[config.mk]
export PLATFORM = asap7
export DESIGN_NAME = uart_rx_ctrl
export DESIGN_NICKNAME = d
export VERILOG_FILES = /design/src/rtl/uart_pkg.sv /design/src/rtl/uart_byte_fifo.sv /design/src/rtl/uart_rx_ctrl.sv
export SDC_FILE = /design/constraint.sdc
export NUM_CORES = 1
export LEC_CHECK = 0
export ABC_CLOCK_PERIOD_IN_PS = 815
export BUFFER_PORTS_ARGS = -buffer_cell BUFx2_ASAP7_75t_R
export CORE_ASPECT_RATIO = 0.75
export CORE_MARGIN = 1.2
export CORE_UTILIZATION = 40
export CORNER = TC
export DETAILED_ROUTE_END_ITERATION = 6
export SLEW_MARGIN = 20
export SYNTH_ARGS = -nofsm -noshare
export SYNTH_HDL_FRONTEND = slang
export SYNTH_HIERARCHICAL = 1
export SYNTH_MINIMUM_KEEP_SIZE = 0
export SYNTH_SLANG_ARGS = --single-unit
[constraint.sdc]
# times in ps, capacitances in fF
create_clock -name Clk -period 815 [get_ports Clk]
set_clock_uncertainty 15 [all_clocks]
set_input_delay 40.75 -clock Clk [delete_from_list [all_inputs] [get_ports Clk]]
set_output_delay 40.75 -clock Clk [all_outputs]
set_load 0.5 [all_outputs]
[src/rtl/uart_pkg.sv]
// -----------------------------------------------------------------------------
// uart_pkg
// Shared definitions for the UART receive controller:
//   - rx_state_e    : controller state (IDLE, RUN, DRAIN)
//   - NBITS_*       : legal receiver bit counts and the fallback value
//   - TICKS_PER_BIT : Tick strobes per bit period (baud x16)
//   - nbits_legal() : true when a requested bit count is supported
// No ports (package).
// -----------------------------------------------------------------------------
package uart_pkg;

  typedef enum logic [1:0] {
    IDLE  = 2'd0,
    RUN   = 2'd1,
    DRAIN = 2'd2
  } rx_state_e;

  localparam logic [3:0] NBITS_6       = 4'd6;
  localparam logic [3:0] NBITS_7       = 4'd7;
  localparam logic [3:0] NBITS_8       = 4'd8;
  localparam logic [3:0] NBITS_DEFAULT = 4'd8;
  localparam logic [7:0] TICKS_PER_BIT = 8'd16;

  function automatic logic nbits_legal(input logic [3:0] n);
    case (n)
      NBITS_6, NBITS_7, NBITS_8: return 1'b1;
      default:                   return 1'b0;
    endcase
  endfunction

endpackage

[src/rtl/uart_byte_fifo.sv]
// -----------------------------------------------------------------------------
// uart_byte_fifo
// Small byte FIFO between the capture logic and the consumer.
// A push and a pop in the same cycle are both honoured, even when full.
// A pop while empty is ignored; a push while full without a pop is dropped
// (the caller detects that case and flags it).
// Ports:
//   i_clk, i_rst     clock, synchronous active-high reset (flushes contents)
//   i_push, i_data   write request and byte
//   i_pop            read request (advance head)
//   o_data           head byte
//   o_level          occupancy, 0..DEPTH
//   o_full, o_empty  status flags
// -----------------------------------------------------------------------------
module uart_byte_fifo #(
  parameter int DEPTH = 4
) (
  input  logic                   i_clk,
  input  logic                   i_rst,
  input  logic                   i_push,
  input  logic                   i_pop,
  input  logic [7:0]             i_data,
  output logic [7:0]             o_data,
  output logic [$clog2(DEPTH):0] o_level,
  output logic                   o_full,
  output logic                   o_empty
);

  localparam int AW = $clog2(DEPTH);
  localparam logic [AW:0] LVL_FULL = (AW+1)'(DEPTH);
  localparam logic [AW:0] LVL_ZERO = (AW+1)'(0);

  logic [7:0]    r_mem [DEPTH];
  logic [AW-1:0] r_wr_ptr;
  logic [AW-1:0] r_rd_ptr;
  logic [AW:0]   r_count;
  logic          w_do_push;
  logic          w_do_pop;

  assign o_empty   = (r_count == LVL_ZERO);
  assign o_full    = (r_count == LVL_FULL);
  assign w_do_pop  = i_pop & ~o_empty;
  // A full FIFO still accepts a write when the head leaves in the same cycle.
  assign w_do_push = i_push & (~o_full | w_do_pop);
  assign o_data    = r_mem[r_rd_ptr];
  assign o_level   = r_count;

  // Storage, pointers (wrap naturally since DEPTH is a power of two) and count.
  always_ff @(posedge i_clk) begin
    if (i_rst) begin
      r_wr_ptr <= {AW{1'b0}};
      r_rd_ptr <= {AW{1'b0}};
      r_count  <= LVL_ZERO;
      for (int i = 0; i < DEPTH; i++) begin
        r_mem[i] <= 8'h00;
      end
    end else begin
      if (w_do_push) begin
        r_mem[r_wr_ptr] <= i_data;
        r_wr_ptr        <= r_wr_ptr + AW'(1);
      end
      if (w_do_pop) begin
        r_rd_ptr <= r_rd_ptr + AW'(1);
      end
      case ({w_do_push, w_do_pop})
        2'b10:   r_count <= r_count + (AW+1)'(1);
        2'b01:   r_count <= r_count - (AW+1)'(1);
        default: r_count <= r_count;
      endcase
    end
  end

endmodule

[src/rtl/uart_rx_ctrl.sv]
// -----------------------------------------------------------------------------
// uart_rx_ctrl
// Sequences the UART receiver: enables it on request, freezes the bit-count
// configuration while active, drains an in-flight frame on disable, captures
// completed bytes into a FIFO and flags overruns.
// Optional feature macro: UART_RX_CTRL_TIMEOUT_EN (idle-line timeout pulse).
// Ports:
//   Clk, Rst          clock, synchronous active-high reset
//   Tick              baud x16 strobe
//   CfgEn, CfgNBits   receive request and requested data bits (6/7/8)
//   ClrErr            clears Overrun
//   RxDone, RxData    receiver done level and byte
//   RxEn, NBits       receiver enable and bit count
//   OutData/OutValid/OutReady  FIFO head handshake
//   Overrun           sticky byte-dropped flag
//   IdleTimeout       one-cycle idle pulse (0 unless the macro is defined)
//   Level             FIFO occupancy
// -----------------------------------------------------------------------------
module uart_rx_ctrl #(
  parameter int DEPTH       = 4,
  parameter int CAPTURE_DLY = 2
`ifdef UART_RX_CTRL_TIMEOUT_EN
  ,
  parameter int TIMEOUT_TICKS = 320
`endif
) (
  input  logic                   Clk,
  input  logic                   Rst,
  input  logic                   Tick,
  input  logic                   CfgEn,
  input  logic [3:0]             CfgNBits,
  input  logic                   ClrErr,
  input  logic                   RxDone,
  input  logic [7:0]             RxData,
  output logic                   RxEn,
  output logic [3:0]             NBits,
  output logic [7:0]             OutData,
  output logic                   OutValid,
  input  logic                   OutReady,
  output logic                   Overrun,
  output logic                   IdleTimeout,
  output logic [$clog2(DEPTH):0] Level
);

  import uart_pkg::*;

  localparam int DW = $clog2(CAPTURE_DLY + 1);

  rx_state_e     r_state;
  rx_state_e     w_next_state;
  logic          r_rx_en;
  logic [3:0]    r_nbits;
  logic [7:0]    r_frame_cnt;
  logic [7:0]    w_frame_limit;
  logic          w_frame_hit;
  logic          r_rxdone_d;
  logic          r_pend;
  logic [DW-1:0] r_dly;
  logic          w_edge;
  logic          w_push;
  logic          w_lost;
  logic          w_drop;
  logic          r_overrun;
  logic          w_full;
  logic          w_empty;

  // One full frame (start + data + stop) expressed in Tick strobes.
  assign w_frame_limit = TICKS_PER_BIT * ({4'd0, r_nbits} + 8'd2);
  assign w_frame_hit   = Tick & ((r_frame_cnt + 8'd1) >= w_frame_limit);

  // Edges while idle are ignored; the receiver is not supposed to be running.
  assign w_edge = RxDone & ~r_rxdone_d & (r_state != IDLE);
  assign w_push = r_pend & (r_dly == DW'(1));
  // A new edge before the pending byte was sampled discards that byte.
  assign w_lost = w_edge & r_pend & ~w_push;
  assign w_drop = w_push & w_full & ~(OutReady & ~w_empty);

  // Next-state logic of the controller.
  always_comb begin
    w_next_state = r_state;
    case (r_state)
      IDLE: begin
        if (CfgEn) w_next_state = RUN;
        else       w_next_state = IDLE;
      end
      RUN: begin
        if (!CfgEn) w_next_state = DRAIN;
        else        w_next_state = RUN;
      end
      DRAIN: begin
        if (CfgEn)                      w_next_state = RUN;
        else if (w_push || w_frame_hit) w_next_state = IDLE;
        else                            w_next_state = DRAIN;
      end
      default: w_next_state = IDLE;
    endcase
  end

  // State register, receiver enable, bit-count config and drain frame counter.
  always_ff @(posedge Clk) begin
    if (Rst) begin
      r_state     <= IDLE;
      r_rx_en     <= 1'b0;
      r_nbits     <= NBITS_DEFAULT;
      r_frame_cnt <= 8'd0;
    end else begin
      r_state <= w_next_state;
      r_rx_en <= (w_next_state != IDLE);
      if (r_state == IDLE) begin
        r_nbits <= nbits_legal(CfgNBits) ? CfgNBits : NBITS_DEFAULT;
      end
      if (r_state == RUN && w_next_state == DRAIN) begin
        r_frame_cnt <= 8'd0;
      end else if (r_state == DRAIN && Tick) begin
        r_frame_cnt <= r_frame_cnt + 8'd1;
      end
    end
  end

  // RxDone edge detect and capture delay; a new edge restarts the delay.
  always_ff @(posedge Clk) begin
    if (Rst) begin
      r_rxdone_d <= 1'b0;
      r_pend     <= 1'b0;
      r_dly      <= {DW{1'b0}};
    end else begin
      r_rxdone_d <= RxDone;
      if (w_edge) begin
        r_pend <= 1'b1;
        r_dly  <= DW'(CAPTURE_DLY);
      end else if (w_push) begin
        r_pend <= 1'b0;
        r_dly  <= {DW{1'b0}};
      end else if (r_pend) begin
        r_dly <= r_dly - DW'(1);
      end
    end
  end

  // Sticky overrun; a new overrun event wins over a simultaneous clear.
  always_ff @(posedge Clk) begin
    if (Rst) begin
      r_overrun <= 1'b0;
    end else if (w_drop || w_lost) begin
      r_overrun <= 1'b1;
    end else if (ClrErr) begin
      r_overrun <= 1'b0;
    end
  end

  uart_byte_fifo #(
    .DEPTH (DEPTH)
  ) u_fifo (
    .i_clk   (Clk),
    .i_rst   (Rst),
    .i_push  (w_push),
    .i_pop   (OutReady),
    .i_data  (RxData),
    .o_data  (OutData),
    .o_level (Level),
    .o_full  (w_full),
    .o_empty (w_empty)
  );

  assign RxEn     = r_rx_en;
  assign NBits    = r_nbits;
  assign OutValid = ~w_empty;
  assign Overrun  = r_overrun;

`ifdef UART_RX_CTRL_TIMEOUT_EN
  localparam int TW = $clog2(TIMEOUT_TICKS + 1);

  logic [TW-1:0] r_to_cnt;
  logic          r_to_armed;
  logic          r_idle_to;

  // Idle-line timer: armed by a captured byte in RUN, fires once, then waits
  // for the next byte. Leaving RUN disarms it.
  always_ff @(posedge Clk) begin
    if (Rst) begin
      r_to_cnt   <= {TW{1'b0}};
      r_to_armed <= 1'b0;
      r_idle_to  <= 1'b0;
    end else begin
      r_idle_to <= 1'b0;
      if (r_state == RUN) begin
        if (w_push) begin
          r_to_cnt   <= {TW{1'b0}};
          r_to_armed <= 1'b1;
        end else if (r_to_armed && Tick) begin
          if (r_to_cnt == TW'(TIMEOUT_TICKS - 1)) begin
            r_idle_to  <= 1'b1;
            r_to_armed <= 1'b0;
            r_to_cnt   <= {TW{1'b0}};
          end else begin
            r_to_cnt <= r_to_cnt + TW'(1);
          end
        end
      end else begin
        r_to_armed <= 1'b0;
        r_to_cnt   <= {TW{1'b0}};
      end
    end
  end

  assign IdleTimeout = r_idle_to;
`else
  assign IdleTimeout = 1'b0;
`endif

endmodule

==> results of run 1 <==
[tightest hold or removal path, cell delays in order]
cell and delay, ps:
BUFx2 13, BUFx2 15, OA222x2 21, NOR2x1 9
[layer usage]
metal | GRT usage | wire length [µm] | up-vias
M3 | 0.1154 | 376 | 144
M4 | 0.02553 | 66 | 30
M1 | - | - | 1311
M2 | 0.1517 | 391 | 1691
M5 | 0.01873 | 26 | 0
M6 | 0 | 0 | 0
M7 | 0 | 0 | -
[layout make-up]
cell class	count	area, µm²	share of cell area
Tap cell	66	1.925	0.03784
Inverter	40	1.764	0.03469
Clock buffer	14	1.414	0.02781
Timing Repair Buffer	49	3.587	0.07053
Tie cell	1	0.04374	0.0008601
Clock inverter	1	0.07290	0.001433
Sequential cell	60	17.50	0.3440
Multi-Input combinational cell	240	24.55	0.4828
[report_power, final]
part | leakage, nW | switching [mW] | internal [mW]
clock | 1.70 | 0.0296 | 0.0293
combinational | 34.4 | 0.00681 | 0.00594
sequential | 13.2 | 0.00102 | 0.0883
total | 49.2 | 0.0374 | 0.124
[logic make-up (layout without fill, tap and decap cells)]
| logic type | after synthesis | count (layout) | share of synthesized area |
|---|---|---|---|
| and+or+nand+nor | 139 | 139 | 0.2798 |
| DFF | 60 | 60 | 0.3785 |
| AOI/OAI and AO/OA | 94 | 94 | 0.2265 |
| xor gates and xnor gates | 7 | 7 | 0.02492 |
| other | 1 | 1 | 0.0009464 |
| buffers and inverters | 66 | 104 | 0.08927 |
[stage by stage]
stage	hold WS [ps]	std cells	worst slack [ps]
after CTS	1.831	470	463.0
after detailed placement	43.19	444	440.8
final	8.978	471	464.7
after floorplan	32.78	367	529.5
after global placement	42.97	444	442.1
after global routing	5.309	471	451.5
[registers in the layout (all words and copies together) (netlist names), named ones only]
| register | flops |
|---|---|
| r_state | 2 |
| u_fifo/o_level | 3 |
| RxEn | 1 |
| r_pend | 1 |
| r_rxdone_d | 1 |
| u_fifo/r_wr_ptr | 2 |
| u_fifo/r_rd_ptr | 2 |
| u_fifo/r_mem | 32 |
| r_frame_cnt | 8 |
| NBits | 3 |
| Overrun | 1 |
| r_dly | 2 |
[layout by cell type, fill, tap and decap left out, types with 2 or more instances in the layout]
cell type,count
AOI21x1,4
OA211x2,20
NAND2x2,3
OR4x1,4
OR3x1,33
BUFx4f,3
NAND2x1,25
BUFx4,9
DFFHQNx1,60
NOR2x1,20
XNOR2x2,2
OR2x2,12
AND2x2,10
AND3x1,12
OA21x2,7
OAI21x1,27
INVx1,39
BUFx2,50
AND4x1,9
OR4x2,2
OA22x2,2
AO21x1,22
XOR2x2,3
AO21x2,8
[worst paths after layout]
path	end	cells after the start	slack, ps	from
max	OutData[0]	4	465	flop
min	Overrun	4	9	ClrErr
min reg2reg	NBits[3]	1	42	NBits[3]
max reg2reg	u_fifo/r_mem[1][2]	7	481	r_dly[1]
[what timing repair did]
item / in CTS / in global routing
hold endpoints to repair: 19 / 1
hold buffers: 11 / 1
resized for setup: 0 / 0
setup endpoints to repair: 0 / 0
==> results_dict.tcl, run 1 <==
set metrics [dict create \
    status "finished, final reports clean" \
    drt_pre_antenna_iters 2 \
    synthToLayoutAreaGrowth_pct 10.03 \
    grt_usage 0.06350 \
    clk_path_buf_depth 2 \
    fill_cells 574 \
    totalWireLength_um 860 \
    pin_count 38 \
    hold_viol_final 0 \
    drt_iter0_drc 69 \
    num_rows 33 \
    postCtsSetupRepairBufs 0 \
    critPathBufInv 2 \
    synth_top_area_frac 0.3785 \
    final_cell_area_um2 50.86 \
    placed_area_um2 48.49 \
    clock-sinks 60 \
    die_x_um 14.81 \
    initial_utilization 0.4195 \
    ys_seq_elements 60 \
    synthTopCellsByCount "60 x DFFHQNx1, 39 x INVx1, 33 x OR3x1, 27 x OAI21x1, 25 x NAND2x1" \
    cts.clk_slew.worst_paths_ps 20 \
    finalCritPeriodShare 0.4298 \
    vias 3176 \
    grt_pass1_vias 3044 \
    synth_area_um2 46.22 \
    slew-limit-headroom 0.3284 \
    ant_nets 0 \
    synth_area_leaders "DFFHQNx1 38%, OAI21x1 6.8%, OR3x1 6.2%, OA211x2 5.0%, NAND2x1 4.7%" \
    place.gp.congestion 0.5379 \
    clock_latency_ps 60 \
    slowest_stage "DFFHQNx1" \
    grt_start_max_net_pins 39 \
    cpPeakStageDelay_ps 86 \
    cts-htree-levels 3 \
    p_leak_nw 49.25 \
    seq_area_frac_synth 0.3785 \
    ir_drop_uv 699.7 \
    grt_setup_unrepaired "false" \
    arrival_ps 295 \
    min_period_ps 350.3 \
    cap_violations 0 \
    start_kind "flop" \
    cts_root_buf "BUFx4" \
    yosys.area.top_type "DFFHQNx1" \
    die_area_um2 173.4 \
    dp_hpwl_um 584.9 \
    cts_buffers 9 \
    power_density_mw_per_mm2 3165 \
    cp-end-kind "primary output" \
    report.final.slew_viol_count 0 \
    die_h_um 11.71 \
    syn-num-nets 386 \
    post-route-drc-count 0 \
    total_power_mw 0.1610 \
    hold_class "in -> reg" \
    yosysMostFrequentCell "DFFHQNx1" \
    fin_tns_setup_ps 0 \
    synth_cell_type_count 41 \
    cp_max_fo 9 \
    fmaxAchievable_mhz 2855 \
    synth_flop_cell "DFFHQNx1" \
    async_reset_ff_frac 0 \
    final_nets 420 \
    critPathKind "reg -> out" \
    grt_overflow_total 0 \
    tritoncts "done" \
    finalSetupViolCount 0 \
    drt-vias-per-instance 6.743 \
    grt_pass1_wl_um 1390 \
    yosys_warnings 33 \
    syn_avg_cell_area_um2 0.1259 \
    crit_chain "INVx1, OA211x2, AO21x1, BUFx2" \
    worstMarginPinSlew_ps 214.9 \
    finish.utilization 0.4616 \
    post_drt_wl_per_cell_um 1.826 \
    critical_path_required_ps 759 \
    syn_inst 367 \
    port_buffers 36 \
    drive_gt1_frac 0.3531 \
    core_area_um2 110.2 \
    num_antenna_cells 0 \
    critPathTopFamily "flip-flops" \
]
(Power assumes the default switching activity.)
==> inputs of run 2 (changes only) <==
Settings changed: ABC_AREA set to 1, ABC_CLOCK_PERIOD_IN_PS 815 to 350.
Clock period 815 ps to 350 ps, I/O delays scaled along.
==> results_dict.tcl, run 2 <==
set metrics [dict create \
    synthTopCellsByCount "68 x INVx1, 60 x DFFHQNx1, 41 x AO21x1, 40 x NOR2x1, 20 x NAND2x1" \
    synth_cell_type_count 27 \
    min_period_ps 324.7 \
    fmaxAchievable_mhz 3080 \
    critPathKind "reg -> reg" \
    power_density_mw_per_mm2 8826 \
    hold_class "in -> reg" \
    wl_m4_um 47 \
    status "finished, final reports clean" \
    hold_viol_final 0 \
    setup.worst_path.start "r_dly[1]" \
    final_cell_mix "68 x INVx1, 60 x DFFHQNx1, 60 x BUFx2" \
    fin_ws_ps 25.34 \
    drive_gt1_frac 0.3357 \
    cts-htree-levels 3 \
    cp-endpoint "u_fifo/r_mem[1][5]" \
    final_common_cell "INVx1" \
    total_power_mw 0.4491 \
    fin_tns_setup_ps 0 \
    ir_drop_uv 2073 \
    synth_area_leaders "DFFHQNx1 40%, AO21x1 8.2%, NOR2x1 8.0%, INVx1 6.8%, OAI21x1 4.5%" \
    cp_max_fo 9 \
    die_area_um2 165.5 \
    r2r-end "u_fifo/r_mem[1][5]" \
    clock_latency_ps 61 \
    cts_buffers 9 \
    r2r_slack_ps 25 \
    port_buffers 36 \
    tritoncts "done" \
    ant_nets 0 \
    async_reset_ff_frac 0 \
    critical_path_required_ps 384 \
    finalCritPeriodShare 0.9276 \
    yosys_warnings 33 \
    post_drt_wl_per_cell_um 1.520 \
    grt_pass1_wl_um 1231 \
    grt_pass1_vias 2778 \
    arrival_ps 359 \
    pre_cts_slack_ps 24.84 \
    clock-sinks 60 \
    start_kind "flop" \
    grt_overflow_total 0 \
    finalSetupViolCount 0 \
    largest_register_ffs 32 \
    m2Wirelength_um 348 \
    clk_path_buf_depth 2 \
    die_h_um 11.44 \
    synthToLayoutAreaGrowth_pct 16.65 \
    route.m3.wl_um 315 \
    fill_cells 548 \
    top_regs "u_fifo/r_mem: 32 flops, r_frame_cnt: 8 flops" \
    yosys.area.top_type "DFFHQNx1" \
    syn-num-nets 378 \
    pin_count 38 \
    dp_cells 453 \
    worstMarginPinSlew_ps 121.5 \
    seq_area_frac_synth 0.4011 \
    syn_avg_cell_area_um2 0.1215 \
    instances_no_fill 490 \
    yosysMostFrequentCell "INVx1" \
    ys_seq_elements 60 \
    post-route-drc-count 0 \
    synth_flop_cell "DFFHQNx1" \
    cp-end-kind "flop" \
    totalWireLength_um 745 \
    slew-limit-headroom 0.6204 \
    grt_start_max_net_pins 17 \
    vias 2946 \
    whs_ps 3.014 \
    die_x_um 14.46 \
    top_register "u_fifo/r_mem" \
    syn_inst 359 \
    postCtsSetupRepairBufs 0 \
    grt_usage 0.05746 \
    ctsHoldBuffers 22 \
    cts_resized 0 \
    cts.clk_slew.worst_paths_ps 18 \
    r2r_cells 10 \
    num_antenna_cells 0 \
    drt-vias-per-instance 6.012 \
    p_leak_nw 48.08 \
    initial_utilization 0.4212 \
    drt_pre_antenna_iters 3 \
    place.gp.congestion 0.5268 \
    num_rows 32 \
    synth_top_area_frac 0.4011 \
    synth_area_um2 43.62 \
    final_nets 441 \
    drt_iter0_drc 89 \
    report.final.slew_viol_count 0 \
    grt_setup_unrepaired "false" \
    cts_root_buf "BUFx4" \
    reg2reg_from "r_dly[1]" \
    core_area_um2 103.6 \
    cap_violations 0 \
    dp_hpwl_um 552.8 \
]
## run 2: changes by cell type in the layout (fill, tap and decap cells not counted), moves of 10 or more
| cell | previous run | this run |
|---|---|---|
| INVx1 | 39 | 68 |
| OR3x1 | 33 | 11 |
| NOR2x1 | 20 | 40 |
| AO21x1 | 22 | 41 |
| OA211x2 | 20 | 7 |
| AO21x2 | 8 | 19 |
| OR2x2 | 12 | 1 |
| BUFx2 | 50 | 60 |
| OAI21x1 | 27 | 17 |
## run 2: metrics by stage
step                utilization  area, µm²
detailed placement       0.4593      47.57
finish                   0.4913      50.88
global route             0.4913      50.88
global placement         0.4593      47.57
CTS                      0.4913      50.88
floorplan                     -      43.62
## run 2: worst min-delay path by stage
stage	startpoint	end	slack, ps	cells after the start
4_1_cts	ClrErr	Overrun	1	5
5_1_grt	ClrErr	Overrun	0.1	5
3_5_place_dp	RxDone	r_rxdone_d	28	2
2_1_floorplan	Rst	r_dly[0]	-2	1
3_3_place_gp	RxDone	r_rxdone_d	28	2
6_report	ClrErr	Overrun	3	5
## run 2: worst max-delay path, cell delays in order, from the launching register on
cell and delay, ps:
DFFHQNx1 57, INVx1 11, OR3x1 36, INVx1 26
INVx1 17, AOI21x1 34, NAND2x2 33, INVx5 20
NAND2x2 24, NOR2x1 16, AO21x2 19
## run 2: routing by layer
layer | GRT usage | part of all wire | vias to the layer above
M7 | 0 | 0 | -
M3 | 0.09679 | 0.42 | 103
M5 | 0.02197 | 0.046 | 0
M1 | - | - | 1262
M6 | 0 | 0 | 0
M2 | 0.1383 | 0.47 | 1544
M4 | 0.02655 | 0.063 | 37
## run 2: kinds of logic after synthesis
| logic type | Yosys count | share of synthesized area |
|---|---|---|
| xor+xnor | 8 | 0.03008 |
| flops | 60 | 0.4011 |
| simple gates | 101 | 0.2213 |
| buf+inv | 81 | 0.09291 |
| other cells | 1 | 0.001003 |
| compound gates | 108 | 0.2537 |
## run 2: area by class of cell
cell class	instances	area (µm²)	area share
multi-input cells	217	22.03	0.4330
flip-flops and latches	60	17.50	0.3438
repair buffers	61	4.491	0.08825
inverters	72	3.251	0.06390
well taps	64	1.866	0.03668
clock buffers	15	1.706	0.03352
tie cells	1	0.04374	0.0008596
## run 2: report_power, final
group	internal (mW)	total (mW)	switching (mW)
Sequential	0.211	0.217	0.00618
Clock	0.0857	0.154	0.0688
Combinational	0.0374	0.0776	0.0402
Total	0.334	0.449	0.115
==> inputs of run 3 (changes only) <==
Settings changed: ABC_CLOCK_PERIOD_IN_PS 350 to 320.
Clock period 350 ps to 320 ps, I/O delays scaled along.
==> results_dict.tcl, run 3 (synthesized netlist as in run 2, its figures left out) <==
set metrics [dict create \
    finalCritPeriodShare 0.9418 \
    fill_cells 563 \
    fin_ws_ps 18.62 \
    r2r_cells 9 \
    multi_input_area_um2 22.03 \
    post_drt_wl_per_cell_um 1.549 \
    crit_chain "INVx1, OR3x1, INVx1, INVx1, AOI21x1, BUFx3, AO21x1, BUFx3, OAI21x1" \
    grt_usage 0.05887 \
    p_leak_nw 48.45 \
    fmaxAchievable_mhz 3318 \
    die_x_um 14.46 \
    post-route-drc-count 0 \
    grt_setup_unrepaired "false" \
    critical_path_required_ps 361 \
    hold_class "in -> reg" \
    worst-path-stages 9 \
    postCtsSetupRepairBufs 0 \
    whs_ps 3.085 \
    grt_overflow_total 0 \
    num_rows 32 \
    grt_pass1_wl_um 1261 \
    vias 3006 \
    cts-htree-levels 3 \
    die_h_um 11.44 \
    start_kind "flop" \
    ir_drop_uv 1717 \
    critPathBufInv 5 \
    finalSetupViolCount 0 \
    fin_tns_setup_ps 0 \
    worstMarginPinSlew_ps 118.4 \
    regArea_um2 17.50 \
    slowest_stage "DFFHQNx1" \
    cap_violations 0 \
    drt-vias-per-instance 6.085 \
    top_regs "u_fifo/r_mem: 32 flops, r_frame_cnt: 8 flops" \
    drive_gt1_frac 0.3442 \
    hold_viol_final 0 \
    synthToLayoutAreaGrowth_pct 16.71 \
    top_register "u_fifo/r_mem" \
    critPathTopFamily "buffers and inverters" \
    cp_max_fo 9 \
    min_period_ps 301.4 \
    port_buffers 36 \
    cp-end-kind "flop" \
    power_density_mw_per_mm2 9028 \
    total_power_mw 0.4596 \
    grt_start_max_net_pins 17 \
    final_cell_mix "67 x INVx1, 63 x BUFx2, 60 x DFFHQNx1" \
    report.final.slew_viol_count 0 \
    final_common_cell "INVx1" \
    final_nets 447 \
    place.gp.congestion 0.5238 \
    pin_count 38 \
    drt_iter0_drc 25 \
    core_area_um2 103.6 \
    cts.clk_slew.worst_paths_ps 19 \
    dp_hpwl_um 567.8 \
    largest_register_ffs 32 \
    min_path_cells 5 \
    cts_buffers 9 \
    num_antenna_cells 0 \
    drt_pre_antenna_iters 2 \
    clock-sinks 60 \
    clock_latency_ps 60 \
    pre_cts_slack_ps 22.81 \
    clk_path_buf_depth 2 \
    cts_root_buf "BUFx4" \
    status "finished, final reports clean" \
    grt_pass1_vias 2838 \
    die_area_um2 165.5 \
    initial_utilization 0.4212 \
    critPathKind "reg -> reg" \
    tritoncts "done" \
    totalWireLength_um 765 \
    crit_top_cell "INVx1" \
    arrival_ps 342 \
    slew-limit-headroom 0.6299 \
    cpPeakStageDelay_ps 58 \
    ant_nets 0 \
]
-- run 3: changes by cell type in the layout (fill, tap and decap cells not counted) --
cell,previous run,this run
BUFx2,60,63
INVx2,3,4
BUFx4f,2,0
INVx1,68,67
BUFx10,2,0
BUFx3,3,8
-- run 3: power breakdown --
| group | total (mW) | internal [mW] | leakage [nW] | switching [mW] |
|---|---|---|---|---|
| Combinational | 0.0897 | 0.0436 | 33.9 | 0.0461 |
| Clock | 0.134 | 0.0626 | 1.35 | 0.0715 |
| Sequential | 0.236 | 0.231 | 13.2 | 0.00508 |
-- run 3: timing repair --
action	CTS	global route
gates resized for setup	0	1
endpoints found under the setup margin	0	8
hold buffers	23	0
endpoints found under the hold margin	47	0
-- run 3: area by class of cell --
| class | count | share of cell area |
|---|---|---|
| multi-input cells | 217 | 0.4327 |
| inverters | 72 | 0.06415 |
| flip-flops and latches | 60 | 0.3436 |
| tie cells | 1 | 0.0008591 |
| repair buffers | 67 | 0.09822 |
| clock buffers | 13 | 0.02377 |
| well taps | 64 | 0.03666 |
-- run 3: per-stage QoR --
stage          utilization  area (µm²)  instances
3_5_place_dp        0.4635       48.01        458
6_report            0.4916       50.91        494
5_1_grt             0.4916       50.91        494
3_3_place_gp        0.4635       48.01        458
4_1_cts             0.4914       50.90        494
2_1_floorplan            -       43.62        359
-- run 3: worst paths after layout --
kind	from	endpoint	slack (ps)
worst min-delay path	RxData[6]	u_fifo/r_mem[3][6]	3
worst max register to register	r_dly[1]	u_fifo/r_mem[3][5]	19
worst min register to register	u_fifo/r_mem[3][2]	u_fifo/r_mem[3][2]	36
worst max-delay path	r_dly[1]	u_fifo/r_mem[3][5]	19
-- run 3: worst register-to-register path, stage delays in order (launching register included) --
cell and delay, ps:
DFFHQNx1 58, INVx1 11, OR3x1 36, INVx1 17, INVx1 12, AOI21x1 27, BUFx3 37, AO21x1 39
BUFx3 33, OAI21x1 12
-- run 3: routing by layer --
layer | global-route usage | wire [µm] | up-vias
M7 | 0 | 0 | -
M6 | 0 | 0 | 0
M5 | 0.02518 | 39 | 0
M4 | 0.02300 | 46 | 37
M3 | 0.1032 | 323 | 116
M2 | 0.1384 | 356 | 1582
M1 | - | - | 1271
